[src/rtl/gpu_font_pkg.sv]
// ---------------------------------------------------------------------------
// gpu_font_pkg
// Shared font-geometry constants and the font_bit_fetch state encoding.
// Imported by the ALU-stage flash address calculator and by font_bit_fetch.
//   ADDR_BITS  : width of a glyph bit address into font flash
//   WORD_W     : flash data word width (power of two)
//   SEL_BITS   : bit-select field width, log2(WORD_W)
//   WADDR_BITS : flash word address width
// ---------------------------------------------------------------------------
package gpu_font_pkg;

    localparam int ADDR_BITS      = 26;
    localparam int WORD_W         = 16;
    localparam int SEL_BITS       = $clog2(WORD_W);
    localparam int WADDR_BITS     = ADDR_BITS - SEL_BITS;
    localparam int CHAR_W         = 64;
    localparam int CHAR_H         = 128;
    localparam int CHARS_PER_FONT = 256;
    localparam int BITS_PER_FONT  = CHAR_W * CHAR_H * CHARS_PER_FONT;

    typedef enum logic [1:0] {
        IDLE    = 2'd0,
        RD_REQ  = 2'd1,
        RD_WAIT = 2'd2,
        RESP    = 2'd3
    } fetch_state_t;

    // Upper address bits select the flash word.
    function automatic logic [WADDR_BITS-1:0] word_addr(input logic [ADDR_BITS-1:0] a);
        return a[ADDR_BITS-1:SEL_BITS];
    endfunction

    // Lower address bits select the bit inside the word, LSB-first.
    function automatic logic [SEL_BITS-1:0] bit_sel(input logic [ADDR_BITS-1:0] a);
        return a[SEL_BITS-1:0];
    endfunction

    // Which font a glyph bit address falls in.
    function automatic int unsigned font_index(input logic [ADDR_BITS-1:0] a);
        return int'(a) / BITS_PER_FONT;
    endfunction

endpackage

[src/rtl/font_bit_fetch_if.sv]
// ---------------------------------------------------------------------------
// font_bit_fetch_if
// Groups the three handshakes of font_bit_fetch:
//   req_*  : bit address request from pipe_2_alu (valid/ready)
//   mem_*  : flash word read (rd_en/gnt request, rd_valid data pulse)
//   pix_*  : pixel result to the raster stage (valid/ready)
// Modports: slave = font_bit_fetch itself, master = its environment.
// ---------------------------------------------------------------------------
interface font_bit_fetch_if;
    import gpu_font_pkg::*;

    logic                  req_valid;
    logic                  req_ready;
    logic [ADDR_BITS-1:0]  req_bit_addr;
    logic                  mem_rd_en;
    logic                  mem_rd_gnt;
    logic [WADDR_BITS-1:0] mem_addr;
    logic                  mem_rd_valid;
    logic [WORD_W-1:0]     mem_rd_data;
    logic                  pix_valid;
    logic                  pix_ready;
    logic                  pix_bit;
    logic [ADDR_BITS-1:0]  pix_addr;

    modport slave (
        input  req_valid, req_bit_addr, mem_rd_gnt, mem_rd_valid, mem_rd_data, pix_ready,
        output req_ready, mem_rd_en, mem_addr, pix_valid, pix_bit, pix_addr
    );

    modport master (
        output req_valid, req_bit_addr, mem_rd_gnt, mem_rd_valid, mem_rd_data, pix_ready,
        input  req_ready, mem_rd_en, mem_addr, pix_valid, pix_bit, pix_addr
    );

endinterface

[src/rtl/font_bit_fetch.sv]
// ---------------------------------------------------------------------------
// font_bit_fetch
// Takes a glyph bit address, reads the containing 16-bit word from font
// flash and returns the addressed bit as one pixel. One request in flight.
// Ports:
//   clk  : system clock
//   rst  : synchronous active-high reset
//   bus  : font_bit_fetch_if.slave (req_*, mem_*, pix_* handshakes)
// Optional build macro FONT_BIT_FETCH_WORD_CACHE_EN keeps the last fetched
// word so requests into the same word answer without a flash read.
// ---------------------------------------------------------------------------
module font_bit_fetch
    import gpu_font_pkg::*;
(
    input  logic            clk,
    input  logic            rst,
    font_bit_fetch_if.slave bus
);

    fetch_state_t         state;
    fetch_state_t         state_next;
    logic [ADDR_BITS-1:0] addr_q;
    logic                 pix_bit_q;
    logic                 accept;
    logic                 take_data;
    logic                 hit;

`ifdef FONT_BIT_FETCH_WORD_CACHE_EN
    logic                  cache_valid;
    logic [WADDR_BITS-1:0] cache_waddr;
    logic [WORD_W-1:0]     cache_word;

    assign hit = cache_valid && (cache_waddr == word_addr(bus.req_bit_addr));
`else
    assign hit = 1'b0;
`endif

    // State register; reset aborts any transaction in progress.
    always_ff @(posedge clk) begin
        if (rst) begin
            state <= IDLE;
        end else begin
            state <= state_next;
        end
    end

    // Next-state logic. A grant arriving together with read data in RD_REQ
    // is taken as a complete read and skips RD_WAIT. Read data arriving in
    // IDLE or RESP is ignored, which also drops a read left over by reset.
    always_comb begin
        state_next = state;
        accept     = 1'b0;
        take_data  = 1'b0;
        case (state)
            IDLE: begin
                if (bus.req_valid) begin
                    accept     = 1'b1;
                    state_next = hit ? RESP : RD_REQ;
                end
            end
            RD_REQ: begin
                if (bus.mem_rd_gnt) begin
                    if (bus.mem_rd_valid) begin
                        take_data  = 1'b1;
                        state_next = RESP;
                    end else begin
                        state_next = RD_WAIT;
                    end
                end
            end
            RD_WAIT: begin
                if (bus.mem_rd_valid) begin
                    take_data  = 1'b1;
                    state_next = RESP;
                end
            end
            RESP: begin
                if (bus.pix_ready) begin
                    state_next = IDLE;
                end
            end
            default: state_next = IDLE;
        endcase
    end

    // Request address and result bit. The latched address doubles as the
    // flash word address and as the echoed pixel address.
    always_ff @(posedge clk) begin
        if (rst) begin
            addr_q    <= '0;
            pix_bit_q <= 1'b0;
`ifdef FONT_BIT_FETCH_WORD_CACHE_EN
            cache_valid <= 1'b0;
            cache_waddr <= '0;
            cache_word  <= '0;
`endif
        end else begin
            if (accept) begin
                addr_q <= bus.req_bit_addr;
`ifdef FONT_BIT_FETCH_WORD_CACHE_EN
                if (hit) begin
                    pix_bit_q <= cache_word[bit_sel(bus.req_bit_addr)];
                end
`endif
            end
            if (take_data) begin
                pix_bit_q <= bus.mem_rd_data[bit_sel(addr_q)];
`ifdef FONT_BIT_FETCH_WORD_CACHE_EN
                cache_valid <= 1'b1;
                cache_waddr <= word_addr(addr_q);
                cache_word  <= bus.mem_rd_data;
`endif
            end
        end
    end

    assign bus.req_ready = (state == IDLE);
    assign bus.mem_rd_en = (state == RD_REQ);
    assign bus.pix_valid = (state == RESP);
    assign bus.mem_addr  = word_addr(addr_q);
    assign bus.pix_bit   = pix_bit_q;
    assign bus.pix_addr  = addr_q;

endmodule

[src/flat_wrapper.sv]
// flat-port wrapper written by rule: the top's interface ports become plain ports
module font_bit_fetch_flat import gpu_font_pkg::*;
  (clk, rst, bus_req_valid, bus_req_bit_addr, bus_mem_rd_gnt, bus_mem_rd_valid, bus_mem_rd_data, bus_pix_ready, bus_req_ready, bus_mem_rd_en, bus_mem_addr, bus_pix_valid, bus_pix_bit, bus_pix_addr);
  font_bit_fetch_if bus_i ();
  input  logic clk;
  input  logic rst;
  input wire logic [$bits(bus_i.req_valid)-1:0] bus_req_valid;
  input wire logic [$bits(bus_i.req_bit_addr)-1:0] bus_req_bit_addr;
  input wire logic [$bits(bus_i.mem_rd_gnt)-1:0] bus_mem_rd_gnt;
  input wire logic [$bits(bus_i.mem_rd_valid)-1:0] bus_mem_rd_valid;
  input wire logic [$bits(bus_i.mem_rd_data)-1:0] bus_mem_rd_data;
  input wire logic [$bits(bus_i.pix_ready)-1:0] bus_pix_ready;
  output wire logic [$bits(bus_i.req_ready)-1:0] bus_req_ready;
  output wire logic [$bits(bus_i.mem_rd_en)-1:0] bus_mem_rd_en;
  output wire logic [$bits(bus_i.mem_addr)-1:0] bus_mem_addr;
  output wire logic [$bits(bus_i.pix_valid)-1:0] bus_pix_valid;
  output wire logic [$bits(bus_i.pix_bit)-1:0] bus_pix_bit;
  output wire logic [$bits(bus_i.pix_addr)-1:0] bus_pix_addr;
  assign bus_i.req_valid = bus_req_valid;
  assign bus_i.req_bit_addr = bus_req_bit_addr;
  assign bus_i.mem_rd_gnt = bus_mem_rd_gnt;
  assign bus_i.mem_rd_valid = bus_mem_rd_valid;
  assign bus_i.mem_rd_data = bus_mem_rd_data;
  assign bus_i.pix_ready = bus_pix_ready;
  assign bus_req_ready = bus_i.req_ready;
  assign bus_mem_rd_en = bus_i.mem_rd_en;
  assign bus_mem_addr = bus_i.mem_addr;
  assign bus_pix_valid = bus_i.pix_valid;
  assign bus_pix_bit = bus_i.pix_bit;
  assign bus_pix_addr = bus_i.pix_addr;
  font_bit_fetch u_core (.clk(clk), .rst(rst), .bus(bus_i));
endmodule
[config.mk]
export PLATFORM = ihp-sg13g2
export DESIGN_NAME = font_bit_fetch_flat
export DESIGN_NICKNAME = d
export VERILOG_FILES = /design/src/rtl/gpu_font_pkg.sv /design/src/rtl/font_bit_fetch_if.sv /design/src/rtl/font_bit_fetch.sv /design/src/flat_wrapper.sv
export SDC_FILE = /design/constraint.sdc
export NUM_CORES = 1
export LEC_CHECK = 0
export BUFFER_PORTS_ARGS = -buffer_cell sg13g2_buf_2
export CORE_MARGIN = 20
export CORE_UTILIZATION = 49
export DETAILED_ROUTE_END_ITERATION = 10
export PLACE_DENSITY = 0.95
export SLEW_MARGIN = 20
export SYNTH_ARGS = -nofsm -noshare
export SYNTH_HDL_FRONTEND = slang
export SYNTH_SLANG_ARGS = --single-unit
[constraint.sdc]
create_clock -name clk -period 1.8 [get_ports clk]
set_input_delay 0.45 -clock clk [delete_from_list [all_inputs] [get_ports clk]]
set_output_delay 0.45 -clock clk [all_outputs]
set_load 0.05 [all_outputs]
==> impl_metrics.py, run 1 <==
metrics = {
    "run_status": {
        "status": "completed",
    },
    "timing": {
        "finalHoldViolations": 0,
        "fin_crit_sh": 0.716,
        "worst_pin_slew_ns": 0.180,
        "timing.setup.tns_ns": 0,
        "drv_fanout": 0,
        "finalSetupViolations": 0,
        "rsz0062_at_grt": "false",
        "period_needed_ns": 1.29,
        "finClkSkew_ns": 0.00246,
        "fmax_ghz": 0.776,
        "slew_violations": 0,
        "slew_headroom": 0.928,
    },
    "yosys": {
        "ys_seq_area_frac": 0.506,
        "synth_area_per_cell_um2": 16.4,
        "synth_top_area_cell": "dfrbpq_1",
        "synthCells": 171,
        "ys_types": 21,
        "synth_area_leaders": "dfrbpq_1 51%, nand2_1 14%, a21oi_1 8.7%",
        "syn_area_um2": 2810,
        "synth_top_area_share": 0.506,
        "ys_ff_latch": 29,
        "yosys_warnings": 1,
    },
    "setup_path": {
        "ff2ff_path_depth": 6,
        "worstPathMaxFanout": 7,
        "r2r-start": "u_core.state[1]",
        "end_kind": "output pin",
        "cp_slowest_cell": "dfrbpq_1",
        "crit_chain": "buf_1 > buf_2",
        "cp_num_buf_inv": 2,
        "cp_top_family": "buffers and inverters",
        "slowest_delay_ns": 0.22,
        "crit_type": "reg2out",
        "rr_endpoint": "u_core.bus.pix_addr[23]",
        "rrSetupSlack_ns": 0.63,
        "start_kind": "register",
        "cp.arrival_ns": 0.84,
        "worst_ep_required_time_ns": 1.35,
    },
    "power": {
        "pwr-share-clk": 0.210,
        "switchingPower_uw": 387,
        "p_int_mw": 1.22,
        "comb_power_share": 0.201,
        "p_leak_nw": 125,
        "max-vdd-ir-drop_mv": 9.92,
        "seq_power_share": 0.589,
        "swShare": 0.240,
        "power.density_nw_per_um2": 422,
    },
    "placed_design": {
        "dp.cells": 277,
        "port_buffers": 99,
        "place.gp.congestion": 0.611,
        "hpwl_um": 5760,
    },
    "clock_network": {
        "postCtsHoldBufs": 0,
        "clock-root-buffer": "buf_4",
        "cts_tree": "done",
        "post_cts_resized": 0,
        "path_clk_slew_ns": 0.04,
        "cts_buffer_depth": 2,
        "postCtsSetupBuffers": 0,
        "clk_latency_ns": 0.21,
        "h-tree-depth": 3,
        "cts_sinks": 29,
        "cts_made_buffers": 9,
    },
    "die": {
        "start_util": 0.518,
        "rows": 19,
        "dieArea_um2": 13400,
        "num_io_pins": 100,
        "die_w_um": 116,
        "coreArea_um2": 5410,
        "die_h_um": 116,
        "n_tap_cell": 0,
    },
    "worst_hold_path": {
        "min_path_cells": 2,
        "min_path_type": "reg2reg",
        "min-delay-start": "u_core.bus.pix_addr[14]",
        "hold-path-endpoint": "u_core.bus.pix_addr[14]",
    },
    "route": {
        "num_vias": 1373,
        "drc": 0,
        "ant_nets": 0,
        "wl_metal2_um": 3550,
        "viasPerCell": 4.75,
        "wl_per_cell_um": 23.5,
        "routed-wl-metal3_um": 3130,
        "initialDrtViolationCount": 84,
        "route.metal4.wl_um": 106,
        "drt_pass1_iterations": 4,
        "wl_um": 6790,
    },
    "global_routing": {
        "grt_pass1_vias": 1450,
        "antenna_found_initial": 0,
        "grt_overflow": 0,
        "grt_pass1_wl_um": 10200,
        "grt_max_degree": 9,
        "track_usage": 0.0713,
    },
    "final_layout": {
        "seqCellArea_um2": 1420,
        "final_cell_mix": "99 x buf_2, 53 x nand2_1, 29 x dfrbpq_1, 29 x tiehi, 27 x a21oi_1",
        "finalNonFillerCells": 289,
        "fin_nets": 336,
        "diodes": 0,
        "fill_cells": 258,
        "layout_commonest_cell": "buf_2",
        "utilization": 0.704,
        "area_growth_pct": 35.8,
        "drive_above_1_share": 0.384,
        "multi_input_comb_area_um2": 1040,
    },
    "flow_run": {
        "max_cap_viol_count": 0,
    },
}
[sequential cells by signal, summed over array words and instances (netlist names)]
signal and cells:
u_core.bus.pix_addr 26, u_core.bus.pix_bit 1, u_core.state 2
[power groups by stage]
stage | Clock [mW] | Sequential (mW) | Combinational [mW]
after floorplan | 0 | 1.01 | 0.180
after global placement | 0 | 0.955 | 0.319
after detailed placement | 0 | 0.956 | 0.324
after CTS | 0.351 | 0.947 | 0.325
after global routing | 0.378 | 0.951 | 0.344
final | 0.339 | 0.947 | 0.324
[Yosys cell counts]
cell      instances
nor2_1            2
nand2_1          53
and2_1            3
buf_16            1
mux2_1            8
nor2_2            1
nand3b_1          2
nand2b_1          1
tiehi             1
inv_1             4
buf_1            25
mux4_1            3
nand3_1           2
buf_2             2
o21ai_1           1
a21oi_1          27
nand4_1           1
buf_8             3
dfrbpq_1         29
a21oi_2           1
nand2_2           1
[worst max path at each step]
stage / startpoint / depth (start not counted) / to / slack [ns]
detailed placement: bus_req_valid / 6 / u_core.bus.pix_addr[23] / 0.48
global placement: bus_req_valid / 6 / u_core.bus.pix_addr[19] / 0.52
global route: u_core.bus.pix_addr[0] / 2 / bus_pix_addr[0] / 0.45
floorplan: u_core.bus.pix_addr[0] / 5 / u_core.bus.pix_bit / 0.73
CTS: u_core.bus.pix_addr[0] / 2 / bus_pix_addr[0] / 0.50
finish: u_core.bus.pix_addr[0] / 2 / bus_pix_addr[0] / 0.51
[worst reg2reg max path: stages, from the launching register on]
cell,delay [ns]
dfrbpq_1,0.24
nor2_2,0.11
and2_1,0.15
buf_1,0.18
buf_1,0.20
nand2_1,0.10
a21oi_1,0.07
[layout make-up]
type                    instances  share of cell area
clock buffers                   9              0.0343
clock inverters                 3             0.00429
inverters                       4             0.00571
multi-input cells             106               0.273
flip-flops and latches         29               0.373
tie cells                      29              0.0552
repair buffers                109               0.255
[per-layer routing]
metal | track usage | vias to the layer above | part of all wire
Metal1 | - | 772 | -
Metal2 | 0.182 | 590 | 0.52
Metal3 | 0.112 | 11 | 0.46
Metal4 | 0 | 0 | 0.016
Metal5 | 0 | - | 0
[metrics by stage]
step | power (mW) | instance area, um^2 | hold WS [ns] | worst slack [ns]
after global placement | 1.27 | 3660 | 0.294 | 0.524
final | 1.61 | 3810 | 0.311 | 0.511
after detailed placement | 1.28 | 3660 | 0.303 | 0.480
after floorplan | 1.19 | 3010 | 0.353 | 0.730
after global routing | 1.67 | 3810 | 0.333 | 0.446
after CTS | 1.62 | 3810 | 0.313 | 0.496
[cells by family after synthesis]
| family | after synthesis | share of synthesized area |
|---|---|---|
| AOI/OAI and AO/OA | 29 | 0.0957 |
| buffers and inverters | 35 | 0.120 |
| DFF | 29 | 0.506 |
| muxes | 11 | 0.0925 |
| other | 1 | 0.00259 |
| and+or+nand+nor | 66 | 0.182 |
(Power assumes the default switching activity.)
==> run 2, diff against run 1 <==
CORE_UTILIZATION = 41   (was 49)
PLACE_DENSITY = 0.88   (was 0.95)
clock period = 1.05 ns   (was 1.8 ns; I/O delays follow)
==> run 2 against run 1 <==
Final area rose by 2.1%. Non-clock buffer count rose by 2. Total power rose by 77%. Register-to-register slack got worse by 0.53 ns. Cell count rose by 2.1%. Critical path depth rose by 1. Clock skew rose by 0.0042 ns. Critical path type unchanged.
==> impl_metrics.py, run 2 (synthesis gave the netlist of run 1 again) <==
metrics = {
    "timing": {
        "finClkSkew_ns": 0.00662,
        "fmax_ghz": 1.01,
        "worst_pin_slew_ns": 0.186,
        "timing.setup.tns_ns": 0,
        "slew_headroom": 0.926,
        "slew_violations": 0,
        "finalSetupViolations": 0,
        "rsz0062_at_grt": "true",
        "period_needed_ns": 0.993,
        "fin_crit_sh": 0.945,
        "finalHoldViolations": 0,
        "drv_fanout": 0,
    },
    "clock_network": {
        "cts_buffer_depth": 2,
        "path_clk_slew_ns": 0.04,
        "clk_latency_ns": 0.22,
        "clock-root-buffer": "buf_4",
        "cts_tree": "done",
        "h-tree-depth": 3,
        "cts_made_buffers": 9,
        "cts_sinks": 29,
        "postCtsHoldBufs": 0,
    },
    "setup_path": {
        "worst_ep_required_time_ns": 0.79,
        "cp_slowest_cell": "dfrbpq_1",
        "crit_type": "reg2out",
        "rr_endpoint": "u_core.bus.pix_addr[24]",
        "cp_num_buf_inv": 2,
        "crit_chain": "buf_2 > and2_1 > buf_4",
        "slowest_delay_ns": 0.19,
        "worstPathMaxFanout": 6,
        "worstSetupPathDepth": 3,
        "ff2ff_path_depth": 5,
        "cp.arrival_ns": 0.73,
        "cp_top_family": "buffers and inverters",
        "r2r-start": "u_core.state[0]",
        "start_kind": "register",
        "worstSetupEndpoint": "bus_pix_valid",
        "rrSetupSlack_ns": 0.10,
        "crit_start": "u_core.state[1]",
        "end_kind": "output pin",
    },
    "placed_design": {
        "port_buffers": 99,
        "hpwl_um": 5860,
        "place.gp.congestion": 0.541,
    },
    "final_layout": {
        "fin_nets": 338,
        "drive_above_1_share": 0.397,
        "final_cell_mix": "100 x buf_2, 53 x nand2_1, 29 x tiehi",
        "area_growth_pct": 38.7,
        "layout_commonest_cell": "buf_2",
        "largest_register_ffs": 26,
        "diodes": 0,
        "fill_cells": 377,
    },
    "die": {
        "die_w_um": 123,
        "rows": 21,
        "n_tap_cell": 0,
        "die_h_um": 123,
        "coreArea_um2": 6520,
        "start_util": 0.431,
        "num_io_pins": 100,
        "dieArea_um2": 15100,
    },
    "route": {
        "wl_um": 7130,
        "wl_per_cell_um": 24.2,
        "num_vias": 1426,
        "initialDrtViolationCount": 79,
        "drc": 0,
        "ant_nets": 0,
        "viasPerCell": 4.83,
        "drt_pass1_iterations": 4,
    },
    "power": {
        "p_int_mw": 2.15,
        "p_leak_nw": 184,
        "power.density_nw_per_um2": 731,
        "max-vdd-ir-drop_mv": 13.9,
        "comb_power_share": 0.202,
        "power.total_mw": 2.84,
        "switchingPower_uw": 691,
        "swShare": 0.243,
        "pwr-share-clk": 0.227,
        "seq_power_share": 0.571,
    },
    "worst_hold_path": {
        "min_path_type": "in2reg",
    },
    "global_routing": {
        "antenna_found_initial": 0,
        "grt_max_degree": 9,
        "track_usage": 0.0670,
        "grt_pass1_vias": 1541,
        "grt_pass1_wl_um": 10800,
        "grt_overflow": 0,
    },
    "flow_run": {
        "max_cap_viol_count": 0,
    },
    "run_status": {
        "status": "completed",
    },
}
run 2: worst register-to-register path, stage by stage, from the launching register on:
cell	delay [ns]
dfrbpq_2	0.20
nor2_2	0.08
and2_1	0.16
buf_1	0.20
nand2_1	0.09
a21oi_1	0.10
run 2: cell type report:
| type | instances | area [um^2] | area share |
|---|---|---|---|
| flip-flops and latches | 29 | 1420 | 0.366 |
| multi-input cells | 106 | 1040 | 0.267 |
| clock inverters | 3 | 16.3 | 0.00420 |
| clock buffers | 13 | 160 | 0.0410 |
| repair buffers | 111 | 1020 | 0.262 |
| inverters | 4 | 21.8 | 0.00560 |
| tie cells | 29 | 210 | 0.0541 |
run 2: repair_timing:
| action | 4_1_cts | 5_1_grt |
|---|---|---|
| setup endpoints to repair | 2 | 2 |
| endpoints found under the hold margin | 0 | 0 |
| gates resized for setup | 3 | 3 |
| setup buffers | 0 | 0 |
run 2: power by group through the flow:
| stage | clock (mW) | combinational [mW] | sequential [mW] |
|---|---|---|---|
| finish | 0.646 | 0.573 | 1.62 |
| global placement | 0 | 0.558 | 1.64 |
| global route | 0.725 | 0.613 | 1.63 |
| detailed placement | 0 | 0.567 | 1.64 |
| floorplan | 0 | 0.308 | 1.74 |
| CTS | 0.665 | 0.572 | 1.62 |
run 2: how the worst min path moves through the flow:
stage                                 start                 endpoint  slack [ns]  cells past startpoint
finish                 bus_req_bit_addr[20]  u_core.bus.pix_addr[20]        0.21                      3
global route           bus_req_bit_addr[20]  u_core.bus.pix_addr[20]        0.19                      3
CTS                     bus_req_bit_addr[4]   u_core.bus.pix_addr[4]        0.20                      3
floorplan                   u_core.state[1]          u_core.state[1]        0.35                      2
global placement     u_core.bus.pix_addr[5]   u_core.bus.pix_addr[5]        0.30                      2
detailed placement  u_core.bus.pix_addr[10]  u_core.bus.pix_addr[10]        0.30                      2
run 2: through the flow:
step	worst slack, ns	instances	hold WS (ns)	instance area [um^2]	utilization
floorplan	0.0616	199	0.353	3010	-
detailed placement	0.0571	279	0.303	3680	0.565
global placement	0.0793	279	0.296	3680	0.565
CTS	0.000640	295	0.203	3870	0.594
finish	0.0574	295	0.211	3890	0.597
global route	-0.00325	295	0.191	3890	0.597
run 2: routing by layer:
metal	routed length (um)	track usage	up-vias
Metal3	2580	0.0885	21
Metal2	4430	0.193	629
Metal5	0	0	-
Metal1	-	-	776
Metal4	123	0	0
